<file path="src/rtl/id_ex_stage.sv">
// id_ex_stage: ID/EX pipeline register with load-use hazard detection.
// Optional feature macro: ID_EX_LOAD_USE_DETECT_EN. When it is defined, a load in EX
// whose destination is read by the valid instruction in ID raises load_use_stall.
// The same condition also loads a single bubble into EX. When the macro is undefined,
// load_use_stall is tied low and only flush inserts bubbles.
module id_ex_stage #(
  parameter int unsigned DATA_W = 32,
  parameter int unsigned RA_W   = 5
) (
  input  logic              CLK,
  input  logic              ID_EX_RST,
  input  logic              RegWrite_D,
  input  logic              MemRead_D,
  input  logic              MemWrite_D,
  input  logic              MemtoReg_D,
  input  logic              Branch_D,
  input  logic              Jump_D,
  input  logic              ALU_SrcA_D,
  input  logic              ALU_SrcB_D,
  input  logic              Jal_WB_D,
  input  logic              RegDst_D,
  input  logic [3:0]        ALUOp_D,
  input  logic [5:0]        opcode_D,
  input  logic [DATA_W-1:0] rs_data_D,
  input  logic [DATA_W-1:0] rt_data_D,
  input  logic [DATA_W-1:0] imm_D,
  input  logic [DATA_W-1:0] pc4_D,
  input  logic [RA_W-1:0]   rs_D,
  input  logic [RA_W-1:0]   rt_D,
  input  logic [RA_W-1:0]   rd_D,
  input  logic [RA_W-1:0]   shamt_D,
  input  logic              valid_D,
  input  logic              stall_in,
  input  logic              flush,
  output logic              RegWrite_E,
  output logic              MemRead_E,
  output logic              MemWrite_E,
  output logic              MemtoReg_E,
  output logic              Branch_E,
  output logic              Jump_E,
  output logic              ALU_SrcA_E,
  output logic              ALU_SrcB_E,
  output logic              Jal_WB_E,
  output logic [3:0]        ALUOp_E,
  output logic [5:0]        opcode_E,
  output logic [DATA_W-1:0] rs_data_E,
  output logic [DATA_W-1:0] rt_data_E,
  output logic [DATA_W-1:0] imm_E,
  output logic [DATA_W-1:0] pc4_E,
  output logic [RA_W-1:0]   rs_E,
  output logic [RA_W-1:0]   rt_E,
  output logic [RA_W-1:0]   rd_E,
  output logic [RA_W-1:0]   shamt_E,
  output logic              valid_E,
  output logic [RA_W-1:0]   dst_E,
  output logic              load_use_stall
);

  localparam logic [RA_W-1:0] LINK_REG = RA_W'(31);

  logic [RA_W-1:0] dstNext;
  logic            loadUseHit;
  logic            clearE;

  // Destination register: link register for jal, else rd or rt per RegDst.
  always_comb begin
    dstNext = rt_D;
    if (Jal_WB_D) begin
      dstNext = LINK_REG;
    end else if (RegDst_D) begin
      dstNext = rd_D;
    end
  end

`ifdef ID_EX_LOAD_USE_DETECT_EN
  // Load in EX feeding a valid ID consumer; register 0 never creates a hazard.
  always_comb begin
    loadUseHit = 1'b0;
    if (!ID_EX_RST && valid_E && MemRead_E && valid_D && (dst_E != '0) &&
        ((dst_E == rs_D) || (dst_E == rt_D))) begin
      loadUseHit = 1'b1;
    end
  end
`else
  assign loadUseHit = 1'b0;
`endif

  assign load_use_stall = loadUseHit;

  // Reset, flush and load-use bubble all leave EX holding an all-zero slot.
  assign clearE = ID_EX_RST | flush | loadUseHit;

  // Pipeline register: clear beats hold, and hold beats a normal load.
  always_ff @(posedge CLK) begin
    if (clearE) begin
      RegWrite_E <= 1'b0;
      MemRead_E  <= 1'b0;
      MemWrite_E <= 1'b0;
      MemtoReg_E <= 1'b0;
      Branch_E   <= 1'b0;
      Jump_E     <= 1'b0;
      ALU_SrcA_E <= 1'b0;
      ALU_SrcB_E <= 1'b0;
      Jal_WB_E   <= 1'b0;
      ALUOp_E    <= '0;
      opcode_E   <= '0;
      rs_data_E  <= '0;
      rt_data_E  <= '0;
      imm_E      <= '0;
      pc4_E      <= '0;
      rs_E       <= '0;
      rt_E       <= '0;
      rd_E       <= '0;
      shamt_E    <= '0;
      valid_E    <= 1'b0;
      dst_E      <= '0;
    end else if (!stall_in) begin
      RegWrite_E <= RegWrite_D;
      MemRead_E  <= MemRead_D;
      MemWrite_E <= MemWrite_D;
      MemtoReg_E <= MemtoReg_D;
      Branch_E   <= Branch_D;
      Jump_E     <= Jump_D;
      ALU_SrcA_E <= ALU_SrcA_D;
      ALU_SrcB_E <= ALU_SrcB_D;
      Jal_WB_E   <= Jal_WB_D;
      ALUOp_E    <= ALUOp_D;
      opcode_E   <= opcode_D;
      rs_data_E  <= rs_data_D;
      rt_data_E  <= rt_data_D;
      imm_E      <= imm_D;
      pc4_E      <= pc4_D;
      rs_E       <= rs_D;
      rt_E       <= rt_D;
      rd_E       <= rd_D;
      shamt_E    <= shamt_D;
      valid_E    <= valid_D;
      dst_E      <= dstNext;
    end
  end

endmodule
</file>
<file path="config.mk">
export PLATFORM = asap7
export DESIGN_NAME = id_ex_stage
export DESIGN_NICKNAME = d
export VERILOG_FILES = /design/src/rtl/id_ex_stage.sv
export SDC_FILE = /design/constraint.sdc
export NUM_CORES = 1
export LEC_CHECK = 0
export BUFFER_PORTS_ARGS = -buffer_cell BUFx2_ASAP7_75t_R
export CAP_MARGIN = 25
export CORE_MARGIN = 1
export CORE_UTILIZATION = 35
export CORNER = TC
export DETAILED_ROUTE_END_ITERATION = 8
export GPL_TIMING_DRIVEN = 0
export SLEW_MARGIN = 10
export SYNTH_ARGS = -nofsm -noshare
export SYNTH_HDL_FRONTEND = slang
export SYNTH_SLANG_ARGS = --single-unit
</file>
<file path="constraint.sdc">
# times in ps, capacitances in fF
create_clock -name CLK -period 120 [get_ports CLK]
set_input_delay 6 -clock CLK [delete_from_list [all_inputs] [get_ports CLK]]
set_output_delay 6 -clock CLK [all_outputs]
set_load 1 [all_outputs]
</file>
== Word-level counts from Yosys, hierarchy flattened ==
Index checks and enable logic that the tools add are counted.
Operators by class
  multiplexer cells: 2
  bitwise logic cells: 1
Operators by type and width (count)
  $mux W5: 2
  $or A1 B1 Y1: 1
Word-level totals
  output and inout port bits: 174
  flip-flop bits (word level): 173
  logic and storage cells: 24

== Depth between registers and ports, before layout ==
Gate-level depths: netlist of the first run.
  depth after elaboration: 2
  depth in mapped cells: 4
  depth with buffers taken out: 3

== Least setup slack after synthesis of the first run ==
Ideal clock, no wire load.
  path kind: in2reg
  start point: in ID_EX_RST
  end point: reg opcode_E[0]
  required time: 99.9 ps
  path buffers: 2
  setup slack: -2.7 ps
  arrival: 102.6 ps
  setup time: 20.1 ps
  cell stages on the path: 4
  path through: NOR2x1 BUFx2 BUFx2 OA211x2
Between the ends
  cells in the longest elaborated chain, start to end: 1
RTL lines
  start, declared: RTL line 11  | input logic ID_EX_RST,
  $or A1 B1 Y1: RTL line 91  | assign clearE = ID_EX_RST | flush | loadUseHit;
  end signal, assigned: RTL line 128  | opcode_E <= opcode_D;
  end, declared: RTL line 45  | output logic [5:0] opcode_E,
Every way passes these cells.
A chain may end at the register's enable or synchronous reset.

== Worst setup path after layout of the first run ==
  start point: reg dst_E[0]
  end point: out dst_E[0]
RTL lines
  start, declared: RTL line 55  | output logic [RA_W-1:0] dst_E,
  start signal, assigned: RTL line 138  | dst_E <= dstNext;
No word-level cell between the ends.

==> results of run 1 <==
## registers in the layout (all words and copies together) (netlist names), 4 cells and up
name and count:
rs_E 5, rs_data_E 32, pc4_E 32, shamt_E 5
rt_E 5, ALUOp_E 4, opcode_E 6, rt_data_E 32
dst_E 5, imm_E 32, rd_E 5
## synthesized netlist by cell type
library cell  number  share of area [%]
DFFHQNx1         173                 50
OA21x2             1               0.10
AO21x1             5               0.44
INVx1            174                7.6
NOR2x1             1              0.087
INVx3              1              0.073
OA211x2          172                 20
BUFx6f            10                1.5
NAND2x1            5               0.44
AND2x2             7               0.61
BUFx3              2               0.17
OR2x2            167                 15
BUFx4f             6               0.70
BUFx12f            3               0.79
BUFx2             36                2.6
TIELOx1            1              0.044
## path summary, 6_finish.rpt
kind / from / end / slack, ps
worst max-delay path: dst_E[0]$_SDFFE_PP0N_ / dst_E[0] / -61
worst min-delay path: rs_data_D[14] / rs_data_E[14]$_SDFFE_PP0N_ / 4
worst max register to register: rs_data_E[0]$_SDFFE_PP0N_ / rs_data_E[0]$_SDFFE_PP0N_ / -12
worst min register to register: rt_data_E[24]$_SDFFE_PP0N_ / rt_data_E[24]$_SDFFE_PP0N_ / 75
## worst min-delay path, delay by kind of cell
family	cells	cell delay [ps]
AO/OA/AOI/OAI	1	22
AND/OR/NAND/NOR	1	16
buffers and inverters	3	43
## kinds of logic (layout without fill, tap and decap cells)
kind of cell           after synthesis  after routing  share of synthesized area, %
flip-flops                         173            173                         50.31
buffers and inverters              232           1032                         13.39
AO/OA/AOI/OAI                      178            178                         20.55
AND/OR/NAND/NOR                    180            180                         15.70
other                                1              1                       0.04362
## where the power goes
group	switching, W	leakage [nW]	internal [W]
combinational	0.000291	128	0.000531
clock	0.000725	8.65	0.000900
sequential	0.0000205	38.6	0.00179
total	0.00104	175	0.00322
## routing by layer
layer  vias up  routed length (um)
M7           -                   0
M2        5050                1179
M4         172                 392
M3         694                1356
M1        3994                   -
M5           0                 143
M6           0                   0
## cell type report
class / instances / area, sq um
plain buffers: 57 / 5.832
multi-input cells: 358 / 36.35
repair buffers: 769 / 59.41
well taps: 124 / 3.616
clock buffers: 22 / 4.826
clock inverters: 9 / 1.662
tie cells: 1 / 0.04374
flip-flops and latches: 173 / 50.45
inverters: 175 / 7.684
fillers: 1407 / 112.2
## through the flow
stage / worst slack [ps] / hold WS, ps / instance area [sq um] / util, % / std cells
final: -60.56 / 4.029 / 169.9 / 60.23 / 1688
after global routing: -70.40 / -0.9080 / 169.9 / 60.23 / 1688
after CTS: -65.89 / -28.10 / 160.6 / 56.96 / 1565
after detailed placement: -61.82 / 50.68 / 129.1 / 45.78 / 1233
after global placement: -61.11 / 50.28 / 129.1 / 45.78 / 1233
after floorplan: -2.553 / 33.35 / 100.4 / - / 764
## what timing repair did
action,4_1_cts,5_1_grt
pin swaps,0,3
hold endpoints to repair,173,68
resized for setup,173,0
setup endpoints to repair,173,185
hold buffers,262,105
setup buffers,39,27
==> out/summary.txt, run 1 <==
status: finished with violations
failing checks: negative setup slack
Antenna Nets Post-Route: 0
I/O Buffers: 345
share of layout cells above drive strength 1: 77.05%
GRT overflow: 0
final setup vio count: 189
clk_skew: 0 ps
Pleak: 175.0 nW
CORE AREA: 282.0 sq um
row count: 62
M4 usage: 5.169%
clock buffer count from CTS: 17
hpwl dp: 2057 um
M2 GRT Util: 21.85%
Stages on worst setup path: 2
Initial Utilization: 35.55%
Seq/Total Area, Yosys: 50.31%
worst hold stages: 5
WP buf/inv: 2
final WL: 3071 um
worst-path fanout max: 2
H-tree levels: 4
Global Route Usage Sum: 9.776%
crit path max-delay cell type: DFFHQNx1
power per standard cell area: 25050 mW/mm^2
Via-to-Cell Ratio: 5.871
routed vias: 9910
Yosys cell types: 16
CTS tree: done
Hold Crit Class: input port to flip-flop
# clock sinks: 173
P&R area growth vs syn: 69.42%
slowest stage delay, CP: 55 ps
Clk pin slew, worst setup/hold paths: 18 ps
Final Cycle Share: 150.5%
Required @ worst endpoint: 114 ps
FMAX: 5.538 GHz
DRC violations left: 0
number of synthesized register bits: 173
setup TNS: -9535 ps
Tightest Pin Transition: 60.09 ps
CP Launch Type: flip-flop
most frequent cells in the layout: 571 x BUFx2, 238 x BUFx3, 174 x INVx1, 173 x DFFHQNx1, 172 x OA211x2
iteration-0 DRC count of the detailed router: 175
cell count after synthesis: 764
final hold vios: 0
cells on worst reg2reg path: 4
Setup WS post-layout: -60.56 ps
worst path cell trace: INVx1, BUFx3
mapped cell area: 100.3 sq um
# diodes: 0
syn_nets: 937
cell family with most CP delay: flip-flops
Clk Latency, worst-skew pair: 84 ps
commonest non-fill, non-tap cell in the layout: BUFx2
fin crit period: 180.6 ps
crit path kind: flip-flop to output port
GR peak layer: M2
GPL Wtd Cong: 0.5544
vias in the first global route: 8887
Max-Cap Viols: 0
Pwr Total: 0.004255 W
grt M3 use: 17.94%
DR pass1 iterations: 4
root buffer selected by CTS: BUFx4
Yosys Warn Count: 1
largest net degree at the start of global routing: 17
Die X: 18.93 um
RSZ-0062 raised after global routing: true
die area: 358.2 sq um
Max Transition Viols Final: 0
Avg Cell Area, Syn: 0.1312 sq um
Peak VDD IR: 0.008582 V
Max Buffers Root-to-Sink: 2
Data arrival, critical path: 175 ps
Setup crit end kind: output port
drt wl/cell: 1.819 um
fin nets: 1725
Die H: 18.93 um
IO Pins: 347
Slew Limit Headroom: 81.22%
first-pass GRT wire length: 4468 um
(Power assumes the default switching activity.)
==> run 2, diff against run 1 <==
--- a/config.mk
+++ b/config.mk
@@ -5,13 +5,14 @@
 export SDC_FILE = /design/constraint.sdc
 export NUM_CORES = 1
 export LEC_CHECK = 0
-export BUFFER_PORTS_ARGS = -buffer_cell BUFx2_ASAP7_75t_R
 export CAP_MARGIN = 25
-export CORE_MARGIN = 1
+export CORE_MARGIN = 1.2
 export CORE_UTILIZATION = 35
 export CORNER = TC
 export DETAILED_ROUTE_END_ITERATION = 8
+export DONT_BUFFER_PORTS = 1
 export GPL_TIMING_DRIVEN = 0
+export SKIP_CTS_REPAIR_TIMING = 1
 export SLEW_MARGIN = 10
 export SYNTH_ARGS = -nofsm -noshare
 export SYNTH_HDL_FRONTEND = slang
==> run 2 against run 1 <==
The flow finishes with violations (negative hold slack, negative setup slack). Clock-buffer cell count is 2 higher. Register-to-register slack improved by 7 ps. Clock skew is the same. Critical endpoint is now dst_E[2]. Critical path type unchanged. Critical path depth decreased by 1. Combinational power shrank 40%. Sequential share of layout area increased by 11 points. Largest power group unchanged. Fmax rose by 7.2%. Worst hold slack got worse by 46 ps. Worst setup slack improved by 12 ps. Non-clock buffer count is 578 lower.
==> out/summary.txt, run 2 (synthesis results as in run 1) <==
status: finished with violations
failing checks: negative hold slack, negative setup slack
# diodes: 0 (unchanged)
Clk pin slew, worst setup/hold paths: 19 ps (about the same)
worst-path fanout max: 2 (unchanged)
Hold Crit Class: input port to flip-flop
Global Route Usage Sum: 8.005% (-1.8 points)
row count: 62 (unchanged)
largest net degree at the start of global routing: 17 (unchanged)
Clk Latency, worst-skew pair: 85 ps (about the same)
worst path cell trace: INVx1
final setup vio count: 177 (-6.3%)
final WL: 2704 um (-12%)
# clock sinks: 173 (unchanged)
Die H: 19.33 um (+2.1%)
Design Area, Final: 125.4 sq um (-26%)
share of layout cells above drive strength 1: 73.05% (-4.0 points)
fin crit period: 168.5 ps (-12.08 ps)
Pwr Total: 0.003987 W (-6.3%)
GRT overflow: 0 (unchanged)
final hold vios: 169 (+169)
Setup WS post-layout: -48.48 ps (+12.08 ps)
Die X: 19.33 um (+2.1%)
routed vias: 7453 (-25%)
clock buffer count from CTS: 17 (unchanged)
slowest stage delay, CP: 58 ps (+3 ps)
dpl ws: -31.68 ps (+30.13 ps)
crit path kind: flip-flop to output port
CTS tree: done
Final Cycle Share: 140.4% (-10 points)
grt M3 use: 12.41% (-5.5 points)
cell family with most CP delay: flip-flops
Max Transition Viols Final: 0 (unchanged)
iteration-0 DRC count of the detailed router: 138 (-21%)
drt wl/cell: 2.434 um (+34%)
Slew Limit Headroom: 81.01% (-0.21 points)
DRC violations left: 0 (unchanged)
root buffer selected by CTS: BUFx4
FMAX: 5.935 GHz (+7.2%)
Pleak: 119.8 nW (-32%)
GPL Wtd Cong: 0.5583 (+0.70%)
vias in the first global route: 5956 (-33%)
Data arrival, critical path: 162 ps (-12 ps)
Max-Cap Viols: 0 (unchanged)
hpwl dp: 1960 um (-4.7%)
power per standard cell area: 31780 mW/mm^2 (+27%)
commonest non-fill, non-tap cell in the layout: BUFx2
CP Launch Type: flip-flop
clk_skew: 0 ps (unchanged)
Peak VDD IR: 0.01036 V (+21%)
fin nets: 1147 (-34%)
H-tree levels: 4 (unchanged)
Via-to-Cell Ratio: 6.708 (+14%)
Required @ worst endpoint: 114 ps (about the same)
most frequent cells in the layout: 217 x BUFx2, 173 x DFFHQNx1, 172 x OA211x2, 167 x OR2x2, 93 x INVx2
fill count: 1363 (-3.1%)
Tightest Pin Transition: 60.76 ps (+0.6677 ps)
I/O Buffers: 0 (-100%)
first-pass GRT wire length: 3609 um (-19%)
M4 usage: 7.030% (+1.9 points)
die area: 373.5 sq um (+4.3%)
crit path max-delay cell type: DFFHQNx1
RSZ-0062 raised after global routing: true
Placed Area: 104.0 sq um (-19%)
GR peak layer: M2
Max Buffers Root-to-Sink: 2 (unchanged)
dpl cells: 888 (-28%)
fin cells: 1111 (-34%)
M2 GRT Util: 16.96% (-4.9 points)
P&R area growth vs syn: 25.10%
Initial Utilization: 35.55% (unchanged)
CORE AREA: 282.0 sq um (unchanged)
IO Pins: 347 (unchanged)
WP buf/inv: 1 (-1)
Setup crit end kind: output port
Final Util: 44.47% (-16 points)
DR pass1 iterations: 3 (-1)
Antenna Nets Post-Route: 0 (unchanged)
Final Hold Slack: -41.54 ps (-45.57 ps)
[run 2: report_power, final]
group	total (W)	switching (W)	internal [W]	leakage [nW]
Clock	0.00168	0.000693	0.000984	9.08
Sequential	0.00182	0.0000291	0.00179	38.6
Combinational	0.000493	0.000212	0.000281	72.1
[run 2: worst register-to-register path: cells and delay by family, from the launching register on]
kind,cells,stage delay [ps]
AOI/OAI and AO/OA,1,27
buffers and inverters,1,24
DFF,1,56
and+or+nand+nor,1,9
[run 2: final timing paths]
kind,start,end,slack [ps],cells past startpoint
worst max register to register,dst_E[0]$_SDFFE_PP0N_,dst_E[0]$_SDFFE_PP0N_,-5,3
worst min-delay path,rs_data_D[3],rs_data_E[3]$_SDFFE_PP0N_,-42,2
worst min register to register,pc4_E[5]$_SDFFE_PP0N_,pc4_E[5]$_SDFFE_PP0N_,79,2
worst max-delay path,dst_E[2]$_SDFFE_PP0N_,dst_E[2],-48,1
[run 2: final cells by class]
type | instances | area, sq um | share of cell area [%]
well taps | 124 | 3.616 | 2.883
tie cells | 1 | 0.04374 | 0.03487
clock buffers | 24 | 5.409 | 4.312
flip-flops and latches | 173 | 50.45 | 40.22
multi-input cells | 358 | 36.35 | 28.98
clock inverters | 8 | 0.7144 | 0.5696
repair buffers | 191 | 13.98 | 11.15
plain buffers | 57 | 5.832 | 4.650
inverters | 175 | 9.040 | 7.207
[run 2: per-layer routing]
| metal | routed length, um | share of wire (%) |
|---|---|---|
| M5 | 195 | 7.2 |
| M4 | 506 | 19 |
| M6 | 0 | 0 |
| M7 | 0 | 0 |
| M3 | 1057 | 39 |
| M2 | 945 | 35 |
[run 2: per-stage QoR]
step | TNS, ps | hold WS (ps)
after floorplan | -272.6 | 33.35
after global placement | -3996 | 33.60
after detailed placement | -3961 | 34.00
after CTS | -7268 | -58.68
after global routing | -8181 | -46.72
final | -6527 | -41.54
